### src/rtl/grant_scheduler_pkg.sv
// Shared types and sizes for the round-robin grant scheduler.
package grant_scheduler_pkg;

    localparam int NUM_REQ = 8;
    localparam int IDX_W   = 3;

    typedef enum logic [1:0] {
        IDLE = 2'd0,
        BUSY = 2'd1,
        GAP  = 2'd2
    } state_e;

endpackage

### src/rtl/grant_scheduler_deco.sv
// Plain 3-to-8 binary decoder used to build the one-hot grant.
module Deco (
    input  logic [2:0] a,
    output logic [7:0] y
);

    assign y = 8'b1 << a;

endmodule

### src/rtl/grant_scheduler.sv
// Single-grant round-robin scheduler over 8 requesters with a hold limit;
// every grant is followed by one dead GAP cycle before re-arbitration.
module grant_scheduler
    import grant_scheduler_pkg::*;
#(
    parameter int MAX_HOLD = 16
) (
    input  logic       clk,
    input  logic       rst_n,
    input  logic       en,
    input  logic [7:0] req,
    output logic       gnt_valid,
    output logic [2:0] gnt_idx,
    output logic [7:0] gnt_onehot,
    output logic       preempt
);

    localparam int HOLD_W = $clog2(MAX_HOLD + 1);

    state_e             state_q, state_d;
    logic [IDX_W-1:0]   idx_q, idx_d;
    logic [IDX_W-1:0]   last_q, last_d;
    logic [HOLD_W-1:0]  hold_q, hold_d;
    logic               preempt_q, preempt_d;

    logic [IDX_W:0]     search;
    logic               found;
    logic [IDX_W-1:0]   pick;
    logic [7:0]         deco_y;

    // First asserted request strictly after `last`, wrapping 7->0; MSB = found.
    function automatic logic [IDX_W:0] rr_search(input logic [NUM_REQ-1:0] r,
                                                 input logic [IDX_W-1:0] last);
        logic             hit;
        logic [IDX_W-1:0] sel;
        logic [IDX_W-1:0] cand;
        hit = 1'b0;
        sel = '0;
        for (int k = 1; k <= NUM_REQ; k++) begin
            cand = last + IDX_W'(k);
            if (!hit && r[cand]) begin
                hit = 1'b1;
                sel = cand;
            end
        end
        return {hit, sel};
    endfunction

    assign search = rr_search(req, last_q);
    assign found  = search[IDX_W];
    assign pick   = search[IDX_W-1:0];

    always_comb begin
        state_d   = state_q;
        idx_d     = idx_q;
        last_d    = last_q;
        hold_d    = hold_q;
        preempt_d = 1'b0;
        case (state_q)
            IDLE: begin
                if (en && found) begin
                    state_d = BUSY;
                    idx_d   = pick;
                    hold_d  = '0;
                end
            end
            BUSY: begin
                if (hold_q != HOLD_W'(MAX_HOLD))
                    hold_d = hold_q + 1'b1;
                // Release wins over expiry, so it is tested first.
                if (!req[idx_q]) begin
                    state_d = GAP;
                    last_d  = idx_q;
                    idx_d   = '0;
                end else if (hold_q >= HOLD_W'(MAX_HOLD - 1)) begin
                    state_d   = GAP;
                    last_d    = idx_q;
                    idx_d     = '0;
                    preempt_d = 1'b1;
                end
            end
            GAP:     state_d = IDLE;
            default: state_d = IDLE;
        endcase
    end

    always_ff @(posedge clk) begin
        if (!rst_n) begin
            state_q   <= IDLE;
            idx_q     <= '0;
            last_q    <= '1;
            hold_q    <= '0;
            preempt_q <= 1'b0;
        end else begin
            state_q   <= state_d;
            idx_q     <= idx_d;
            last_q    <= last_d;
            hold_q    <= hold_d;
            preempt_q <= preempt_d;
        end
    end

    Deco u_deco (
        .a (idx_q),
        .y (deco_y)
    );

    assign gnt_valid  = (state_q == BUSY);
    assign gnt_idx    = idx_q;
    assign gnt_onehot = deco_y & {8{gnt_valid}};
    assign preempt    = preempt_q;

endmodule
### config.mk
export PLATFORM = ihp-sg13g2
export DESIGN_NAME = grant_scheduler
export DESIGN_NICKNAME = d
export VERILOG_FILES = /design/src/rtl/grant_scheduler_pkg.sv /design/src/rtl/grant_scheduler_deco.sv /design/src/rtl/grant_scheduler.sv
export SDC_FILE = /design/constraint.sdc
export NUM_CORES = 1
export LEC_CHECK = 0
export ABC_AREA = 1
export BUFFER_PORTS_ARGS = -buffer_cell sg13g2_buf_2
export CAP_MARGIN = 20
export CORE_UTILIZATION = 45
export DETAILED_ROUTE_END_ITERATION = 6
export PLACE_DENSITY_LB_ADDON = 0.05
export SLEW_MARGIN = 10
export SYNTH_ARGS = -nofsm -noshare
export SYNTH_HDL_FRONTEND = slang
export SYNTH_SLANG_ARGS = --single-unit
### constraint.sdc
create_clock -name clk -period 5 [get_ports clk]
set_clock_uncertainty 0.2 [all_clocks]
set_input_delay 1.5 -clock clk [delete_from_list [all_inputs] [get_ports clk]]
set_output_delay 1.5 -clock clk [all_outputs]
set_load 0.005 [all_outputs]
==> flow_summary.ini, run 1 <==
[timing]
worst_slew_pin_slew_ps = 343
finalCriticalPeriod_ps = 2970
slew_headroom_pct = 86.3
post-route-period-util_pct = 59.4
fin_tns_setup_ps = 0
setup_viol_count_final = 0
drv_fanout = 0
hold_viol = 0
rsz0062_at_grt = false
fmax_mhz = 337
final-max-slew-violation-count = 0

[route]
antenna_left = 0
vias = 1521
drt-initial-drc-count = 33
drt_first_pass_iters = 4
routedWlPerCell_um = 18.4
avgViaCountPerCell = 5.43
drc_errors = 0
wl_metal2_mm = 2.57
wl_metal3_mm = 2.50
wl_metal4_um = 92
drt-total-wl_mm = 5.16

[setup_path]
cp-startpoint = req[1]
path_max_fanout = 5
cp-start-kind = primary input
critPathKind = primary input to flip-flop
crit-reg2reg-launch = last_q[0]
setup.worst_path.end_class = flip-flop
rrSetupSlack_ps = 2790
rr_worst_depth = 15
cp.required_ps = 4860
arrival_ps = 2830

[synth]
synth-seq-cells = 14
synthDistinctLibCells = 24
synthCells = 240
synth_mux_area_share_pct = 0
synth_xor_area_share_pct = 2.78
synth-compound-area-share_pct = 9.31
syn-cell-area_sq_mm = 0.00261
synth_comb_area_leader = simple AND/OR/NAND/NOR gates
synth_ff_type = dfrbpq_1
synthesis.yosys.warnings = 1
synth-simple-area-share_pct = 50.0
seq_area_frac_synth_pct = 26.3
synth.avg_cell_area_sq_um = 10.9

[global_routing]
grt-ovfl-total = 0
grt_max_degree = 9
grt_usage_pct = 6.03
grt_pass1_vias = 1564
grt_pass1_wl_mm = 8.63
antenna_found_initial = 0

[job]
drv_cap = 0

[cts]
post-cts-setup-buffers = 0
cts_root_buffer = buf_4
clock_path_buffers = 2
cts_htree_levels = 1
cts_tree = done
path_clk_slew_ps = 50
numCtsBuffers = 3
ctsHoldBuffers = 0
worstSkewPairLatency_ps = 170
cts_resized = 0
clock_sinks = 14

[worst_hold_path]
whs_path_depth = 2
holdCritStartpoint = hold_q[2]
min_path_type = flip-flop to flip-flop

[die]
fp.dieW_um = 111
start_util_pct = 47.9
rows = 19
ios = 24
dieArea_sq_mm = 0.0124
nWellTaps = 0
core-area_sq_mm = 0.00545
fp.dieH_um = 111

[power]
p_leak_nw = 163
finalPower_w = 0.000502
ir_worst_vdd_mv = 2.02
p_per_area_mw_per_mm2 = 174

[layout]
regArea_sq_um = 686
fillCellCount = 367
multi_input_area_sq_mm = 0.00162
drive_above_1_share_pct = 15.0
nets = 293
diodes = 0
fin_area_sq_mm = 0.00289
syn_to_final_growth_pct = 10.6

[outcome]
status = finished, final reports clean

[placed_design]
hpwl_mm = 4.39
postPlaceCellArea_sq_mm = 0.00284
routabilityCongestion = 0.491
numPortBuffers = 23
-- sequential cells by signal, indices dropped and copies added (netlist names) --
register	count
preempt	1
last_q	3
state_q	2
hold_q	5
gnt_idx	3
-- metrics by stage --
step                      util [%]  cells  hold slack (ps)  worst slack, ps
final                         53.0    280              120             2030
after global routing          53.0    280              142             1850
after CTS                     53.0    280              127             2060
after detailed placement      52.2    277              112             1890
after global placement        52.2    277              113             1910
after floorplan                  -    253             85.2             2170
-- area by class of cell --
class | count | share of cell area, %
multi-input cells | 187 | 56.1
repair buffers | 29 | 8.73
tie cells | 14 | 3.52
clock buffers | 3 | 1.51
flip-flops and latches | 14 | 23.7
inverters | 33 | 6.41
-- cell families after synthesis --
kind of cell / count (synthesis)
flip-flops: 14
XOR/XNOR: 5
AND/OR/NAND/NOR: 157
buffers and inverters: 38
AO/OA/AOI/OAI: 25
other: 1
-- path summary, 6_finish.rpt --
kind / to
setup / recovery: gnt_idx[2]
hold reg to reg: hold_q[2]
hold / removal: hold_q[2]
setup reg to reg: gnt_idx[2]
-- layer usage --
| layer | global-route usage [%] | vias to the layer above | share of wire (%) |
|---|---|---|---|
| Metal1 | - | 843 | - |
| Metal2 | 14.2 | 649 | 50 |
| Metal3 | 10.3 | 29 | 48 |
| Metal4 | 0.117 | 0 | 1.8 |
| Metal5 | 0 | - | 0 |
-- power by group --
group | switching [W] | internal, W | total, W
Combinational | 0.000172 | 0.0000986 | 0.000270
Sequential | 0.0000136 | 0.000174 | 0.000188
Clock | 0.0000219 | 0.0000221 | 0.0000442
-- cells in the final DEF, fill, tap and decap left out, types with 3 or more instances in the layout --
master,netlist,layout
buf_1,3,6
tiehi,1,14
a21oi_1,11,11
buf_4,0,3
nor2b_1,3,3
inv_1,30,30
dfrbpq_1,14,14
and3_1,3,3
inv_2,3,3
xnor2_1,5,5
nand2_1,55,55
o21ai_1,11,11
nor3_1,6,6
nor2_2,5,5
nor2_1,37,37
nand2_2,4,4
buf_2,0,23
nand2b_1,6,6
a21oi_2,3,3
nand3_1,31,31
-- cell usage after synthesis, types with 3 or more instances --
master / count / area [sq um]
inv_2: 3 / 21.8
xnor2_1: 5 / 72.6
nor3_1: 6 / 54.4
dfrbpq_1: 14 / 686
a21oi_2: 3 / 43.5
o21ai_1: 11 / 99.8
nand2b_1: 6 / 54.4
nor2_1: 37 / 269
and3_1: 3 / 38.1
nand2_1: 55 / 399
nand2_2: 4 / 43.5
nor2_2: 5 / 54.4
nor2b_1: 3 / 27.2
a21oi_1: 11 / 99.8
inv_1: 30 / 163
buf_1: 3 / 21.8
nand3_1: 31 / 281
-- worst max-delay path: stages --
cell      delay [ps]
buf_2             80
inv_1             30
nand2_1           50
nand2_1           60
inv_1             40
o21ai_1          110
nor2_1            70
nor2_1           110
nand3_1          180
nor3_2           110
nand3b_1         130
nand3_1          130
inv_2             70
o21ai_1           70
a21oi_1           80
Power figures use the tool's default switching activity.
==> inputs of run 2 (changes only) <==
Clock period 5 ns to 3 ns, I/O delays scaled along.
==> flow_summary.ini, run 2 (synthesized netlist as in run 1, its figures left out) <==
[outcome]
status = finished, final reports clean

[timing]
finalCriticalPeriod_ps = 2370
fin_tns_setup_ps = 0
worst_slew_pin_slew_ps = 338
slew_headroom_pct = 86.5
fmax_mhz = 422
hold-worst-slack_ps = 122
final-max-slew-violation-count = 0
setup_viol_count_final = 0
hold_viol = 0
rsz0062_at_grt = false
post-route-period-util_pct = 78.9
drv_fanout = 0

[global_routing]
grt_pass1_wl_mm = 8.63
grt_max_degree = 9
grt_pass1_vias = 1574
antenna_found_initial = 0
grt-ovfl-total = 0
grt_usage_pct = 6.02

[cts]
cts_htree_levels = 1
worstSkewPairLatency_ps = 170
post-cts-setup-buffers = 0
cts_tree = done
path_clk_slew_ps = 50
cts_root_buffer = buf_4
ctsHoldBuffers = 0
clock_path_buffers = 2
numCtsBuffers = 3
cts_resized = 0
clock_sinks = 14

[route]
wl_metal4_um = 66
avgViaCountPerCell = 5.45
drt-initial-drc-count = 53
drt_first_pass_iters = 4
drt-total-wl_mm = 5.11
wl_metal3_mm = 2.47
wl_metal2_mm = 2.58
antenna_left = 0
vias = 1526
drc_errors = 0
routedWlPerCell_um = 18.3

[layout]
diodes = 0
largest-register = hold_q
nets = 293
layout_commonest_cell = nand2_1
syn_to_final_growth_pct = 10.6
most-common-layout-cells = 55 x nand2_1, 37 x nor2_1, 31 x nand3_1
drive_above_1_share_pct = 15.0
largest_reg_flops = 5

[setup_path]
cp.required_ps = 2860
arrival_ps = 2230
setup.worst_path.end_class = flip-flop
cp-start-kind = primary input
critPathKind = primary input to flip-flop
crit_chain = buf_2 > inv_1 > nand2_1 > nand2_1 > inv_1 > o21ai_1 > nor2_1 > nor2_1 > nand3_1 > nor3_2 > nand3b_1 > nand3_1 > inv_2 > o21ai_1 > a21oi_1
cp_slowest_stage_delay_ps = 170
cp_slowest_cell = nand3_1
path_max_fanout = 5

[placed_design]
routabilityCongestion = 0.491
hpwl_mm = 4.33
numPortBuffers = 23

[die]
fp.dieW_um = 111
nWellTaps = 0
fp.dieH_um = 111
core-area_sq_mm = 0.00545
ios = 24
start_util_pct = 47.9
rows = 19
dieArea_sq_mm = 0.0124

[worst_hold_path]
min_path_type = flip-flop to flip-flop

[job]
drv_cap = 0

[power]
p_per_area_mw_per_mm2 = 290
ir_worst_vdd_mv = 9.22
p_leak_nw = 163
run 2: cell counts in the layout (fill, tap and decap cells not counted):
Identical to the previous run, type by type.
run 2: worst paths after layout:
| path | start | to | slack [ps] | cells past startpoint |
|---|---|---|---|---|
| setup reg to reg | last_q[0] | gnt_idx[2] | 780 | 15 |
| hold reg to reg | hold_q[2] | hold_q[2] | 120 | 2 |
| setup / recovery | req[1] | gnt_idx[2] | 630 | 15 |
| hold / removal | hold_q[2] | hold_q[2] | 120 | 2 |
run 2: worst max-delay path, delay by kind of cell:
| family | cells | cell delay, ps |
|---|---|---|
| simple gates | 8 | 840 |
| compound gates | 3 | 260 |
| buf+inv | 4 | 210 |
run 2: through the flow:
stage,utilization (%),worst slack (ps),area [sq um],std cells,power (W)
2_1_floorplan,-,766,2710,253,0.000673
3_3_place_gp,52.2,514,2840,277,0.000765
3_5_place_dp,52.2,493,2840,277,0.000762
4_1_cts,53.0,658,2890,280,0.000837
5_1_grt,53.0,451,2890,280,0.000918
6_report,53.0,632,2890,280,0.000838
run 2: routing by layer:
layer | vias up | part of all wire [%] | global-route usage [%]
Metal4 | 0 | 1.3 | 0
Metal3 | 21 | 48 | 10.7
Metal5 | - | 0 | 0
Metal2 | 665 | 50 | 13.7
Metal1 | 840 | - | -
run 2: power by group:
group	switching (W)	internal, W
Clock	0.0000392	0.0000370
Combinational	0.000285	0.000164
Sequential	0.0000227	0.000290
Total	0.000347	0.000491
run 2: cell type report:
cell class | instances | area [sq um]
clock buffer | 3 | 43.5
sequential | 14 | 686
timing repair buffer | 29 | 252
multi-input combinational | 187 | 1620
inverter | 33 | 185
fill | 368 | 2560
tie | 14 | 102
==> inputs of run 3 (changes only) <==
Clock period 3 ns to 2.1 ns, I/O delays scaled along.
==> flow_summary.ini, run 3 (synthesized netlist as in run 1, its figures left out) <==
[outcome]
status = finished, final reports clean

[timing]
hold_viol = 0
post-route-period-util_pct = 97.1
slew_headroom_pct = 89.3
fin_tns_setup_ps = 0
drv_fanout = 0
finalCriticalPeriod_ps = 2040
setup_viol_count_final = 0
fmax_mhz = 490
worst_slew_pin_slew_ps = 268
rsz0062_at_grt = true
final-max-slew-violation-count = 0

[cts]
clock_path_buffers = 2
cts_root_buffer = buf_4
cts_tree = done
clock_sinks = 14
path_clk_slew_ps = 50
worstSkewPairLatency_ps = 180
numCtsBuffers = 3
cts_htree_levels = 1

[setup_path]
cp_slowest_stage_delay_ps = 160
rr_worst_depth = 14
cp.required_ps = 1970
cp_slowest_cell = nand3_1
critPathBufInv = 4
arrival_ps = 1910
crit_chain = buf_8 > inv_2 > nand2_2 > nand2_2 > inv_2 > o21ai_1 > nor2_1 > nor2_1 > nand3_1 > nor3_2 > nand3b_1 > nand2_1 > nand2_2 > nand2_2 > inv_2 > nor2_2 > nor2_1
timing.critical_path.mode_cell = nand2_2
crit-reg2reg-launch = last_q[1]
path_delay_family = simple AND/OR/NAND/NOR gates
setup.worst_path.end_class = flip-flop
cp-start-kind = primary input
reg2reg_to = hold_q[0]
path_max_fanout = 4
critPathKind = primary input to flip-flop
rrSetupSlack_ps = 130

[placed_design]
routabilityCongestion = 0.496
postPlaceCellArea_sq_mm = 0.00309
numPortBuffers = 23
hpwl_mm = 4.47

[layout]
largest_reg_flops = 5
nets = 350
utilization_pct = 64.8
largest-register = hold_q
syn_to_final_growth_pct = 35.1
drive_above_1_share_pct = 21.4
layout_commonest_cell = buf_1
most-common-layout-cells = 62 x buf_1, 37 x nand2_1, 33 x nor2_1
diodes = 0
fin_area_sq_mm = 0.00353

[power]
ir_worst_vdd_mv = 4.10
p_leak_nw = 137
p_per_area_mw_per_mm2 = 404

[die]
fp.dieW_um = 111
ios = 24
rows = 19
dieArea_sq_mm = 0.0124
fp.dieH_um = 111
nWellTaps = 0
core-area_sq_mm = 0.00545
start_util_pct = 47.9

[global_routing]
grt-ovfl-total = 0
grt_pass1_wl_mm = 9.04
grt_max_degree = 9
antenna_found_initial = 0
grt_pass1_vias = 1641
grt_usage_pct = 6.30

[job]
drv_cap = 0

[worst_hold_path]
whs_path_depth = 2
holdCritStartpoint = hold_q[2]
min_path_type = flip-flop to flip-flop
min_to = hold_q[2]

[route]
drt_first_pass_iters = 4
vias = 1737
routedWlPerCell_um = 17.1
antenna_left = 0
drt-total-wl_mm = 5.75
drt-initial-drc-count = 69
avgViaCountPerCell = 5.15
drc_errors = 0
==> run 3: changes by cell type in the layout (fill, tap and decap cells not counted), moves of 6 or more <==
cell     before  now
inv_1        30   24
buf_2        23   17
nand2_1      55   37
nand2_2       4   22
buf_8         0    6
buf_1         6   62
==> run 3: final cells by class <==
type | count | area [sq um]
Tie cell | 14 | 102
Sequential cell | 14 | 688
Multi-Input combinational cell | 187 | 1700
Inverter | 33 | 203
Timing Repair Buffer | 86 | 791
Fill cell | 315 | 1920
Clock buffer | 3 | 43.5
==> run 3: worst max-delay path by stage <==
stage                      start         end  slack (ps)  cells past startpoint
after global placement    req[3]  gnt_idx[0]         -60                     16
after floorplan           req[1]   hold_q[1]         140                     15
after global routing      req[2]  gnt_idx[2]         -80                     18
final                     req[0]   hold_q[0]          60                     17
after CTS                 req[1]   hold_q[1]          80                     16
after detailed placement  req[1]   hold_q[1]        -110                     16
==> run 3: metal layers <==
metal | global-route usage (%) | vias to the layer above | wire length (um)
Metal1 | - | 959 | -
Metal2 | 15.2 | 751 | 3010
Metal3 | 10.5 | 27 | 2610
Metal4 | 0 | 0 | 136
Metal5 | 0 | - | 0
==> run 3: per-stage QoR <==
step | hold WS [ps] | cells | setup slack (ps) | power (W)
2_1_floorplan | 85.2 | 253 | 136 | 0.000961
4_1_cts | 119 | 314 | 80.5 | 0.00129
6_report | 107 | 337 | 60.7 | 0.00143
5_1_grt | 131 | 337 | -83.7 | 0.00157
3_3_place_gp | 103 | 311 | -59.8 | 0.00118
3_5_place_dp | 104 | 311 | -110 | 0.00118
==> run 3: power by group <==
group,switching [W],internal (W)
clock,0.0000541,0.0000528
combinational,0.000483,0.000378
sequential,0.0000412,0.000415
total,0.000578,0.000847
==> run 3: repair_timing <==
action / CTS / global route
setup buffers: 0 / 23
hold buffers: 0 / 0
setup endpoints to repair: 0 / 9
resized for setup: 0 / 40
endpoints found under the hold margin: 0 / 0
==> run 3: worst register-to-register path: cells and delay by family, from the launching register on <==
kind | cells | stage delay, ps
flops | 1 | 270
simple gates | 11 | 1010
compound gates | 1 | 60
xor+xnor | 1 | 280
buf+inv | 1 | 50
